### src/rtl/sipo_word_framer.sv
// sipo_word_framer
//   Serial-in, parallel-out framer feeding a WIDTH-bit load register.
//   A start strobe arms the framer; WIDTH valid serial bits are collected and
//   the finished word is presented on word_out together with a one-cycle load
//   pulse. start during a partially collected frame aborts it (frame_err).
//
// Ports
//   clk        system clock, rising edge
//   res        synchronous active-high reset
//   start      arm / re-arm strobe
//   sin        serial data bit
//   sin_valid  sin carries a bit this cycle
//   word_out   last completed word, held until the next completion
//   load       one-cycle pulse with each new word_out
//   busy       high while in SHIFT
//   bit_cnt    bits accepted in the current frame
//   frame_err  one-cycle pulse when a partial frame is aborted
//
// State table
//   state   | meaning
//   S_IDLE  | waiting for start; serial input ignored
//   S_SHIFT | collecting bits; start here re-arms (abort if bits already taken)

module sipo_word_framer #(
  parameter int WIDTH     = 32,
  parameter bit MSB_FIRST = 1'b1
) (
  input  logic                       clk,
  input  logic                       res,
  input  logic                       start,
  input  logic                       sin,
  input  logic                       sin_valid,
  output logic [WIDTH-1:0]           word_out,
  output logic                       load,
  output logic                       busy,
  output logic [$clog2(WIDTH+1)-1:0] bit_cnt,
  output logic                       frame_err
);

  localparam int CW = $clog2(WIDTH+1);
  localparam logic [CW-1:0] LAST_IDX = CW'(WIDTH-1);

  typedef enum logic {S_IDLE, S_SHIFT} state_t;

  state_t           r_state;
  logic [WIDTH-1:0] r_shreg;
  logic [CW-1:0]    r_bit_cnt;
  logic [WIDTH-1:0] r_word;
  logic             r_load;
  logic             r_frame_err;

  state_t           w_state;
  logic [WIDTH-1:0] w_shreg;
  logic [CW-1:0]    w_bit_cnt;
  logic [WIDTH-1:0] w_word;
  logic             w_load;
  logic             w_frame_err;
  logic [WIDTH-1:0] w_shifted;

  // Shift direction decides where the first bit ends up once WIDTH bits are in.
  assign w_shifted = MSB_FIRST ? {r_shreg[WIDTH-2:0], sin}
                               : {sin, r_shreg[WIDTH-1:1]};

  always_ff @(posedge clk) begin
    if (res) begin
      r_state     <= S_IDLE;
      r_shreg     <= '0;
      r_bit_cnt   <= '0;
      r_word      <= '0;
      r_load      <= 1'b0;
      r_frame_err <= 1'b0;
    end else begin
      r_state     <= w_state;
      r_shreg     <= w_shreg;
      r_bit_cnt   <= w_bit_cnt;
      r_word      <= w_word;
      r_load      <= w_load;
      r_frame_err <= w_frame_err;
    end
  end

  always_comb begin
    w_state     = r_state;
    w_shreg     = r_shreg;
    w_bit_cnt   = r_bit_cnt;
    w_word      = r_word;
    w_load      = 1'b0;
    w_frame_err = 1'b0;
    case (r_state)
      S_IDLE: begin
        if (start) begin
          w_state   = S_SHIFT;
          w_shreg   = '0;
          w_bit_cnt = '0;
        end
      end
      S_SHIFT: begin
        // start has priority over the incoming bit, including the final one.
        if (start) begin
          w_frame_err = (r_bit_cnt != '0);
          w_shreg     = '0;
          w_bit_cnt   = '0;
        end else if (sin_valid) begin
          if (r_bit_cnt == LAST_IDX) begin
            w_word    = w_shifted;
            w_load    = 1'b1;
            w_state   = S_IDLE;
            w_shreg   = '0;
            w_bit_cnt = '0;
          end else begin
            w_shreg   = w_shifted;
            w_bit_cnt = r_bit_cnt + CW'(1);
          end
        end
      end
      default: begin
        w_state   = S_IDLE;
        w_shreg   = '0;
        w_bit_cnt = '0;
      end
    endcase
  end

  assign word_out  = r_word;
  assign load      = r_load;
  assign busy      = (r_state == S_SHIFT);
  assign bit_cnt   = r_bit_cnt;
  assign frame_err = r_frame_err;

endmodule

### config.mk
export PLATFORM = ihp-sg13g2
export DESIGN_NAME = sipo_word_framer
export DESIGN_NICKNAME = d
export VERILOG_FILES = /design/src/rtl/sipo_word_framer.sv
export SDC_FILE = /design/constraint.sdc
export NUM_CORES = 1
export LEC_CHECK = 0
export ABC_AREA = 1
export BUFFER_PORTS_ARGS = -buffer_cell sg13g2_buf_2
export CAP_MARGIN = 20
export CORE_MARGIN = 20
export CORE_UTILIZATION = 55
export CTS_CLUSTER_SIZE = 4
export DETAILED_ROUTE_END_ITERATION = 12
export GPL_ROUTABILITY_DRIVEN = 1
export HOLD_SLACK_MARGIN = 0.1
export PLACE_DENSITY = 0.85
export SYNTH_ARGS = -nofsm -noshare
export SYNTH_HDL_FRONTEND = slang
export SYNTH_SLANG_ARGS = --single-unit
### constraint.sdc
create_clock -name clk -period 1.4 [get_ports clk]
set_input_delay 0.21 -clock clk [delete_from_list [all_inputs] [get_ports clk]]
set_output_delay 0.21 -clock clk [all_outputs]
set_load 0.02 [all_outputs]
==> qor.yml, run 1 <==
outcome: "finished, violations left"
violations: "max-fanout violations"
p_leak_nw: 231.2
clk_path_buf_depth: 2
vias: 2887
initial_core_util: 0.5719
cts_tree: "done"
synth-seq-cells: 72
setup_violations: 0
drt-total-wl_um: 10560
power_density_nw_per_um2: 560.6
vdd_drop_max_mv: 7.640
arrival_ps: 1510
grt_antenna_before_repair: 0
rrSetupSlack_ps: 110
rsz0062_at_grt: "false"
drc: 0
antenna_left: 0
ioPinCount: 46
crit_path_max_incr_delay_ps: 350
area_growth_pct: 25.43
path_depth: 9
cp_max_fo: 7
cpMaxStageDelayCell: "dlygate4sd3_1"
tns_ps: 0
drt_iter0_drc: 203
slew_headroom: 0.8587
postSynthCellCount: 399
track_usage: 0.06999
via_per_inst: 5.192
yosysTopAreaCell: "dfrbpq_1"
worstReg2RegEnd: "r_shreg[7]$_SDFFE_PP0P_"
netlist_area_um2: 6164
synthTopCellsByCount: "dfrbpq_1 (72), nand2_1 (72), nand3_1 (68), inv_1 (41), nor2b_1 (35)"
fin_nets: 555
synth_top_cell_area_share: 0.5723
synth_area_leaders: "dfrbpq_1 (57%), nand3_1 (10%), nand2_1 (8.5%), nor2b_1 (5.2%), a21oi_1 (5.0%)"
gp_congestion: 0.5060
overflow: 0
cp-start-kind: "primary input"
r2r_cells: 6
first_pass_iters: 4
worstPathBufferInverterCount: 5
cts_root_buffer: "buf_4"
fanout_violations: 1
cts_setup_buffers: 0
clk_latency_ps: 330
worstSetupPathType: "in2reg"
endpoint: "r_shreg[27]$_SDFFE_PP0P_"
dieHeight_um: 145.9
synth_cell_types: 16
die_width_um: 145.9
crit_path_cell_trace: "dlygate4sd3_1 > buf_2 > nand2_1 > nor2_2 > buf_2 > buf_1 > buf_1 > nand3_1 > a21oi_1"
tap-cell-count: 0
numCtsBuffers: 17
finalHoldViolCount: 0
portBuffers: 45
grt_max_degree: 17
routedWlPerCell_um: 18.99
post-dp-hpwl_um: 7998
cts_sinks: 72
crit_path_end_kind: "register"
fill_cells: 498
fin_crit_sh: 0.9333
cp.required_ps: 1600
drive_gt1_frac: 0.1349
seq_area_um2: 3527
yosysSeqAreaShare: 0.5723
fin_crit_ps: 1307
max_freq_ghz: 0.7653
cts.clk_slew.worst_paths_ps: 30
drv_slew: 0
fp.dieArea_um2: 21280
hold_slack_ps: 307.4
row_count: 27
h-tree-depth: 4
ys.warnings.count: 1
critPathLaunch: "sin_valid"
grt_pass1_wl_um: 16900
r2r-start: "bit_cnt[0]$_SDFFE_PP0P_"
diodes: 0
cap_violations: 0
ys.flop_type: "dfrbpq_1"
cpLargestDelayFamily: "buffers and inverters"
worstMarginPinSlew_ps: 354.3
grt_pass1_vias: 2874
hold_path_class: "reg2reg"
syn_area_per_cell_um2: 15.45
fin_total_pwr_mw: 4.334
multi_input_area_um2: 2206
core_area_um2: 10780
skew_ps: 3.062
## report_power, final
| part | switching, mW | total (mW) | internal (mW) |
|---|---|---|---|
| clock network | 0.545 | 1.42 | 0.877 |
| logic | 0.0895 | 0.123 | 0.0332 |
| registers | 0.00286 | 2.79 | 2.79 |
## flip-flops by register name, indices dropped and copies added (netlist names)
signal and cells:
busy 1, load 1, r_shreg 31, word_out 32
frame_err 1, bit_cnt 6
## per-stage QoR
| stage | util | setup slack, ps | instance area [um^2] | std cells |
|---|---|---|---|---|
| 2_1_floorplan | - | 359.8 | 6679 | 470 |
| 3_3_place_gp | 0.6705 | 188.6 | 7227 | 527 |
| 3_5_place_dp | 0.6705 | 111.7 | 7227 | 527 |
| 4_1_cts | 0.7170 | 82.05 | 7728 | 556 |
| 5_1_grt | 0.7173 | 32.77 | 7731 | 556 |
| 6_report | 0.7173 | 93.36 | 7731 | 556 |
## cells in the final DEF (no fill, tap or decap), drive strengths merged
cell,instances
tiehi,72
nor3,4
inv,49
dfrbpq,72
nand2,73
nor2,10
nand3,68
nor2b,35
o21ai,1
nor4,1
a21oi,34
dlygate4sd3,4
buf,101
nand2b,32
## logic make-up (layout without fill, tap and decap cells)
logic type,after synthesis,in the layout,share of synthesized area
other,1,72,0.001178
buffers and inverters,68,154,0.06918
AO/OA/AOI/OAI,35,35,0.05152
flip-flops,72,72,0.5723
AND/OR/NAND/NOR,223,223,0.3059
## worst reg2reg max path: cells and delay by family, from the launching register on
family / cells / stage delay, ps
simple gates: 3 / 560
buf+inv: 2 / 320
flops: 1 / 230
compound gates: 1 / 60
## how the worst min path moves through the flow
stage                                   from                       end  slack (ps)  depth (start not counted)
finish              r_shreg[30]$_SDFFE_PP0P_  r_shreg[30]$_SDFFE_PP0P_         310                          2
global route        r_shreg[30]$_SDFFE_PP0P_  r_shreg[30]$_SDFFE_PP0P_         320                          2
CTS                 r_shreg[30]$_SDFFE_PP0P_  r_shreg[30]$_SDFFE_PP0P_         310                          2
detailed placement  r_shreg[30]$_SDFFE_PP0P_  r_shreg[30]$_SDFFE_PP0P_         300                          2
global placement    r_shreg[30]$_SDFFE_PP0P_  r_shreg[30]$_SDFFE_PP0P_         290                          2
floorplan           r_shreg[30]$_SDFFE_PP0P_  r_shreg[30]$_SDFFE_PP0P_         280                          2
## layer usage
layer	global-route usage	routed length (um)	vias up
Metal4	0.002380	596	0
Metal3	0.09902	4133	103
Metal5	0	0	-
Metal2	0.1904	5826	1232
Metal1	-	-	1552
## final cells by class
cell class                 count  area share
inverter                      41     0.02887
tie                           72     0.06759
timing repair buffer          88      0.1056
clock buffer                  17     0.05069
clock inverter                 8    0.005632
multi-input combinational    258      0.2854
sequential                    72      0.4562
## repair_timing
action / in CTS / in global routing
hold endpoints to repair: 7 / 0
endpoints found under the setup margin: 0 / 2
hold buffers: 4 / 0
resized for setup: 0 / 1
(Power assumes the default switching activity.)
==> inputs of run 2 (changes only) <==
--- a/config.mk
+++ b/config.mk
@@ -8,13 +8,15 @@
 export ABC_AREA = 1
 export BUFFER_PORTS_ARGS = -buffer_cell sg13g2_buf_2
 export CAP_MARGIN = 20
+export CELL_PAD_IN_SITES_DETAIL_PLACEMENT = 1
+export CELL_PAD_IN_SITES_GLOBAL_PLACEMENT = 1
 export CORE_MARGIN = 20
-export CORE_UTILIZATION = 55
+export CORE_UTILIZATION = 45
 export CTS_CLUSTER_SIZE = 4
 export DETAILED_ROUTE_END_ITERATION = 12
 export GPL_ROUTABILITY_DRIVEN = 1
 export HOLD_SLACK_MARGIN = 0.1
-export PLACE_DENSITY = 0.85
+export PLACE_DENSITY = 0.87
 export SYNTH_ARGS = -nofsm -noshare
 export SYNTH_HDL_FRONTEND = slang
 export SYNTH_SLANG_ARGS = --single-unit
==> run 2 against run 1 <==
Net effect:
- the run still ends with max-fanout violations unresolved
- largest cell class unchanged
- combinational power is 5% higher
- largest power group unchanged
- worst hold slack lost 150 ps
- core utilization decreased by 13 points
- register-to-register slack about the same
- die area increased by 16%
- via count is 2.3% lower
- fmax is 1.9% higher
==> qor.yml, run 2 (synthesized netlist as in run 1, its figures left out) <==
worstMarginPinSlew_ps: 335.2  # -19.06 ps
cp_common_cell: "nand2_1"
gp_congestion: 0.5039  # -0.42%
die_width_um: 157.0  # +7.7%
row_count: 30  # +11%
crit_path_end_kind: "register"
drv_slew: 0  # unchanged
cp-start-kind: "register"
top_layer: "Metal4"
dr_wl_metal3_um: 4876  # +18%
mostFrequentLayoutCells: "nand2_1 (72), dfrbpq_1 (72), tiehi (72)"
p_leak_nw: 314.7  # +36%
dieHeight_um: 157.0  # +7.7%
antenna_left: 0  # unchanged
tns_ps: 0  # unchanged
holdPathStages: 3  # +1
cts_sinks: 72  # unchanged
grt_max_degree: 17  # unchanged
path_depth: 7  # -2
max_freq_ghz: 0.7801  # +1.9%
portBuffers: 45  # unchanged
via_per_inst: 5.074  # -2.3%
core_area_um2: 13230  # +23%
initial_core_util: 0.4660  # -0.1059
power_density_nw_per_um2: 561.4  # +0.14%
rsz0062_at_grt: "false"
metal2_length_um: 6885  # +18%
setup_violations: 0  # unchanged
fill_cells: 943  # +89%
ioPinCount: 46  # unchanged
switching_share: 0.1484  # +0.001251
finalHoldViolCount: 0  # unchanged
skew_ps: 4.135  # +1.073 ps
overflow: 0  # unchanged
switchingPower_uw: 644.6  # +1.1%
cp.required_ps: 1620  # +20 ps
area_growth_pct: 25.55  # about the same
violations: "max-fanout violations"
dr_wl_metal4_um: 149  # -75%
cpLargestDelayFamily: "buffers and inverters"
tap-cell-count: 0  # unchanged
first_pass_iters: 4  # unchanged
cellInternalPower_mw: 3.700  # about the same
hold_path_class: "in2reg"
final.setup.worst_slack_ps: 118.1  # +24.70 ps
post-dp-hpwl_um: 9303  # +16%
drc: 0  # unchanged
h-tree-depth: 4  # unchanged
slew_headroom: 0.8663  # +0.007603
drt-total-wl_um: 11910  # +13%
fin_crit_ps: 1282  # -24.70 ps
drive_gt1_frac: 0.1421  # +0.007194
grt_pass1_wl_um: 19180  # +14%
arrival_ps: 1500  # about the same
cap_violations: 0  # unchanged
crit_path_cell_trace: "nand2_1 > nor3_2 > buf_2 > nand2_1 > nand3_1 > nand2_1 > dlygate4sd3_1"
diodes: 0  # unchanged
seq_power_share: 0.642  # about the same
cp_max_fo: 4  # -3
fp.dieArea_um2: 24660  # +16%
fin_nets: 555  # unchanged
grt_pass1_vias: 3090  # +7.5%
hold_slack_ps: 154.5  # -152.9 ps
drt_iter0_drc: 155  # -24%
place_ws_ps: 88.19  # -23.51 ps
largest_reg_flops: 32  # unchanged
worstPathBufferInverterCount: 2  # -3
vdd_drop_max_mv: 6.879  # -10%
worstSetupPathType: "reg2reg"
cts_setup_buffers: 0  # unchanged
clk_latency_ps: 330  # about the same
fin_crit_sh: 0.9157  # -0.01764
clkPwrFrac: 0.328  # about the same
cpMaxStageDelayCell: "dlygate4sd3_1"
clk_path_buf_depth: 2  # unchanged
numCtsBuffers: 17  # unchanged
outcome: "finished, violations left"
r2r_cells: 7  # +1
track_usage: 0.07021  # +0.0002235
grt_antenna_before_repair: 0  # unchanged
crit_path_max_incr_delay_ps: 370  # +20 ps
routedWlPerCell_um: 21.42  # +13%
fanout_violations: 1  # unchanged
cts_root_buffer: "buf_4"
cts_tree: "done"
comb_power_share: 0.030  # +0.002
vias: 2821  # -2.3%
cts.clk_slew.worst_paths_ps: 30  # about the same
==> run 2: through the flow <==
step / utilization / power [mW] / instance area [um^2] / instances
4_1_cts: 0.5846 / 4.381 / 7733 / 556
3_5_place_dp: 0.5480 / 2.935 / 7249 / 528
5_1_grt: 0.5850 / 4.485 / 7738 / 556
6_report: 0.5850 / 4.345 / 7738 / 556
2_1_floorplan: - / 2.893 / 6679 / 470
3_3_place_gp: 0.5480 / 2.932 / 7249 / 528
==> run 2: final timing paths <==
path / start / endpoint / slack (ps)
worst max register to register: bit_cnt[1]$_SDFFE_PP0P_ / busy$_SDFF_PP0_ / 120
worst min register to register: r_shreg[30]$_SDFFE_PP0P_ / r_shreg[30]$_SDFFE_PP0P_ / 310
worst min-delay path: sin_valid / bit_cnt[0]$_SDFFE_PP0P_ / 150
worst max-delay path: bit_cnt[1]$_SDFFE_PP0P_ / busy$_SDFF_PP0_ / 120
==> run 2: what timing repair did <==
item                                   CTS  global route
setup endpoints to repair                0             2
hold buffers                             3             0
resized for setup                        0             2
endpoints found under the hold margin    3             0
==> run 2: area by class of cell <==
cell class	count	area (um^2)	share of cell area
Tie cell	72	522.5	0.06753
Multi-Input combinational cell	258	2206	0.2851
Sequential cell	72	3527	0.4558
Inverter	41	223.2	0.02884
Clock inverter	8	43.55	0.005627
Clock buffer	17	391.9	0.05064
Timing Repair Buffer	88	823.7	0.1064
==> run 2: power groups by stage <==
stage / Clock (mW) / Sequential [mW] / Combinational (mW)
6_report: 1.43 / 2.79 / 0.129
5_1_grt: 1.55 / 2.79 / 0.146
4_1_cts: 1.47 / 2.79 / 0.125
3_5_place_dp: 0 / 2.82 / 0.117
3_3_place_gp: 0 / 2.82 / 0.114
2_1_floorplan: 0 / 2.82 / 0.0746
==> run 2: layer usage <==
layer / GRT usage / vias to the layer above
Metal3: 0.1044 / 20
Metal4: 0.002075 / 0
Metal2: 0.1842 / 1245
Metal5: 0 / -
Metal1: - / 1556
==> run 2: worst register-to-register path, stage by stage (launching register included) <==
cell and delay (ps):
dfrbpq_1 230, nand2_1 150, nor3_2 150, buf_2 140, nand2_1 50, nand3_1 40, nand2_1 50, dlygate4sd3_1 370
==> inputs of run 3 (changes only) <==
--- a/config.mk
+++ b/config.mk
@@ -17,6 +17,7 @@
 export GPL_ROUTABILITY_DRIVEN = 1
 export HOLD_SLACK_MARGIN = 0.1
 export PLACE_DENSITY = 0.87
+export REMOVE_ABC_BUFFERS = 1
 export SYNTH_ARGS = -nofsm -noshare
 export SYNTH_HDL_FRONTEND = slang
 export SYNTH_SLANG_ARGS = --single-unit
==> run 3 against run 2 <==
Net effect:
- the run still ends with max-fanout violations unresolved
- cell count increased by 1.8%
- clock power hardly changed
- first-iteration DRC count decreased by 1.9%
- clock-buffer cell count unchanged
- total power increased by 0.48%
- non-clock buffer count increased by 10
- die area is the same
- clock skew is 1.4 ps lower
- final area grew 1.1%
- via count is 2.2% higher
- combinational power up 5%
- critical path type is now in2reg
==> qor.yml, run 3 (synthesized netlist as in run 1, its figures left out) <==
final.setup.worst_slack_ps: 106.8  # -11.30 ps
ioPinCount: 46  # unchanged
hold_slack_ps: 183.1  # +28.62 ps
cap_violations: 0  # unchanged
cp-start-kind: "primary input"
routedWlPerCell_um: 21.05  # -1.7%
cpLargestDelayFamily: "buffers and inverters"
worstSetupPathType: "in2reg"
max_freq_ghz: 0.7733  # -0.87%
setup_violations: 0  # unchanged
area_growth_pct: 26.94
r2r-start: "busy$_SDFF_PP0_"
cts_root_buffer: "buf_4"
drt-total-wl_um: 11920  # about the same
skew_ps: 2.777  # -1.358 ps
fin_total_pwr_mw: 4.366  # +0.48%
path_depth: 10  # +3
p_leak_nw: 306.3  # -2.7%
tns_ps: 0  # unchanged
drv_slew: 0  # unchanged
drive_gt1_frac: 0.1413  # -0.0007436
cp.required_ps: 1610  # about the same
cp_max_fo: 8  # +4
crit_path_cell_trace: "dlygate4sd3_1 > buf_2 > nor2_2 > buf_8 > buf_2 > buf_1 > buf_8 > buf_2 > nand3_1 > a21oi_1"
critPathLaunch: "start"
gr-usage-metal2: 0.1891  # +0.004906
cts_tree: "done"
tap-cell-count: 0  # unchanged
track_usage: 0.06951  # -0.0006980
core_area_um2: 13230  # unchanged
fp.dieArea_um2: 24660  # unchanged
rrSetupSlack_ps: 120  # about the same
seq_area_um2: 3527  # unchanged
cp_common_cell: "buf_2"
seq_power_share: 0.639  # -0.003
cellInternalPower_mw: 3.704  # +0.12%
worstReg2RegEnd: "r_shreg[19]$_SDFFE_PP0P_"
outcome: "finished, violations left"
post-dp-hpwl_um: 9144  # -1.7%
cts.clk_slew.worst_paths_ps: 30  # about the same
fin_crit_sh: 0.9237  # +0.008068
die_width_um: 157.0  # unchanged
clkPwrFrac: 0.330  # +0.002
comb_power_share: 0.031  # about the same
vdd_drop_max_mv: 6.564  # -4.6%
drc: 0  # unchanged
fin_crit_ps: 1293  # +11.30 ps
cpMaxStageDelayCell: "dlygate4sd3_1"
via_per_inst: 5.095  # +0.43%
fill_cells: 958  # +1.6%
r2r_cells: 9  # +2
antenna_left: 0  # unchanged
grt_antenna_before_repair: 0  # unchanged
initial_core_util: 0.4660  # unchanged
clk_path_buf_depth: 2  # unchanged
grt_pass1_vias: 3083  # -0.23%
mostFrequentLayoutCells: "dfrbpq_1 (72), tiehi (72), nand2_1 (71)"
switching_share: 0.1514  # +0.003080
gp_congestion: 0.4930  # -2.2%
diodes: 0  # unchanged
arrival_ps: 1500  # about the same
grt_max_degree: 17  # unchanged
crit_path_max_incr_delay_ps: 360  # about the same
switchingPower_uw: 661.2  # +2.6%
drt_iter0_drc: 152  # -1.9%
fanout_violations: 1  # unchanged
power_density_nw_per_um2: 558.0  # -0.61%
busiest_layer: "Metal2"
largest_reg_flops: 32  # unchanged
violations: "max-fanout violations"
numCtsBuffers: 17  # unchanged
crit_path_end_kind: "register"
finalHoldViolCount: 0  # unchanged
worstMarginPinSlew_ps: 194.2  # -141.0 ps
row_count: 30  # unchanged
clk_latency_ps: 330  # about the same
cts_sinks: 72  # unchanged
fin_nets: 565  # +1.8%
slew_headroom: 0.9225  # +0.05625
rsz0062_at_grt: "false"
endpoint: "r_shreg[19]$_SDFFE_PP0P_"
place_ws_ps: -144.8  # -233.0 ps
multi_input_area_um2: 2210  # +0.16%
worstPathBufferInverterCount: 7  # +5
grt_pass1_wl_um: 19300  # +0.64%
overflow: 0  # unchanged
h-tree-depth: 4  # unchanged
vias: 2884  # +2.2%
metal4_usage: 0  # -0.002075
portBuffers: 45  # unchanged
hold_path_class: "in2reg"
metal3_usage: 0.09977  # -0.004620
first_pass_iters: 4  # unchanged
dieHeight_um: 157.0  # unchanged
## run 3: how the worst min path moves through the flow
stage	startpoint	endpoint	slack (ps)	depth (start not counted)
after floorplan	res	r_shreg[0]$_SDFFE_PP0P_	260	1
after global placement	r_shreg[30]$_SDFFE_PP0P_	r_shreg[30]$_SDFFE_PP0P_	290	2
after detailed placement	r_shreg[30]$_SDFFE_PP0P_	r_shreg[30]$_SDFFE_PP0P_	300	2
after CTS	sin_valid	bit_cnt[0]$_SDFFE_PP0P_	150	3
after global routing	sin_valid	bit_cnt[0]$_SDFFE_PP0P_	170	4
final	sin_valid	bit_cnt[0]$_SDFFE_PP0P_	180	4
## run 3: repair_timing
action,in CTS,in global routing
endpoints found under the hold margin,3,1
hold buffers,3,1
setup buffers,0,2
pin swaps,0,1
setup endpoints to repair,8,9
cloned,0,0
gates resized for setup,3,2
## run 3: cell type report
| cell class | instances | area share |
|---|---|---|
| Sequential cell | 72 | 0.4508 |
| Multi-Input combinational cell | 258 | 0.2825 |
| Timing Repair Buffer | 98 | 0.1157 |
| Tie cell | 72 | 0.06679 |
| Clock buffer | 17 | 0.05009 |
| Inverter | 41 | 0.02853 |
| Clock inverter | 8 | 0.005566 |
## run 3: metrics by stage
stage               cell area, um^2  instances    util
CTS                            7767        563  0.5872
detailed placement             7276        535  0.5501
floorplan                      6476        443       -
global placement               7254        532  0.5484
global route                   7824        566  0.5915
finish                         7824        566  0.5915
## run 3: power groups by stage
stage / Clock [mW] / Combinational, mW / Sequential [mW]
floorplan: 0 / 0.0610 / 2.82
global placement: 0 / 0.115 / 2.82
detailed placement: 0 / 0.121 / 2.82
CTS: 1.47 / 0.128 / 2.79
global route: 1.54 / 0.153 / 2.79
finish: 1.44 / 0.136 / 2.79
## run 3: per-layer routing
metal | up-vias | wire length (um)
Metal4 | 0 | 170
Metal3 | 29 | 4746
Metal5 | - | 0
Metal2 | 1277 | 6999
Metal1 | 1578 | -
## run 3: worst min-delay path, stage by stage
cell and delay [ps]:
buf_2 60, nand2_2 60, o21ai_1 60, a21oi_1 60
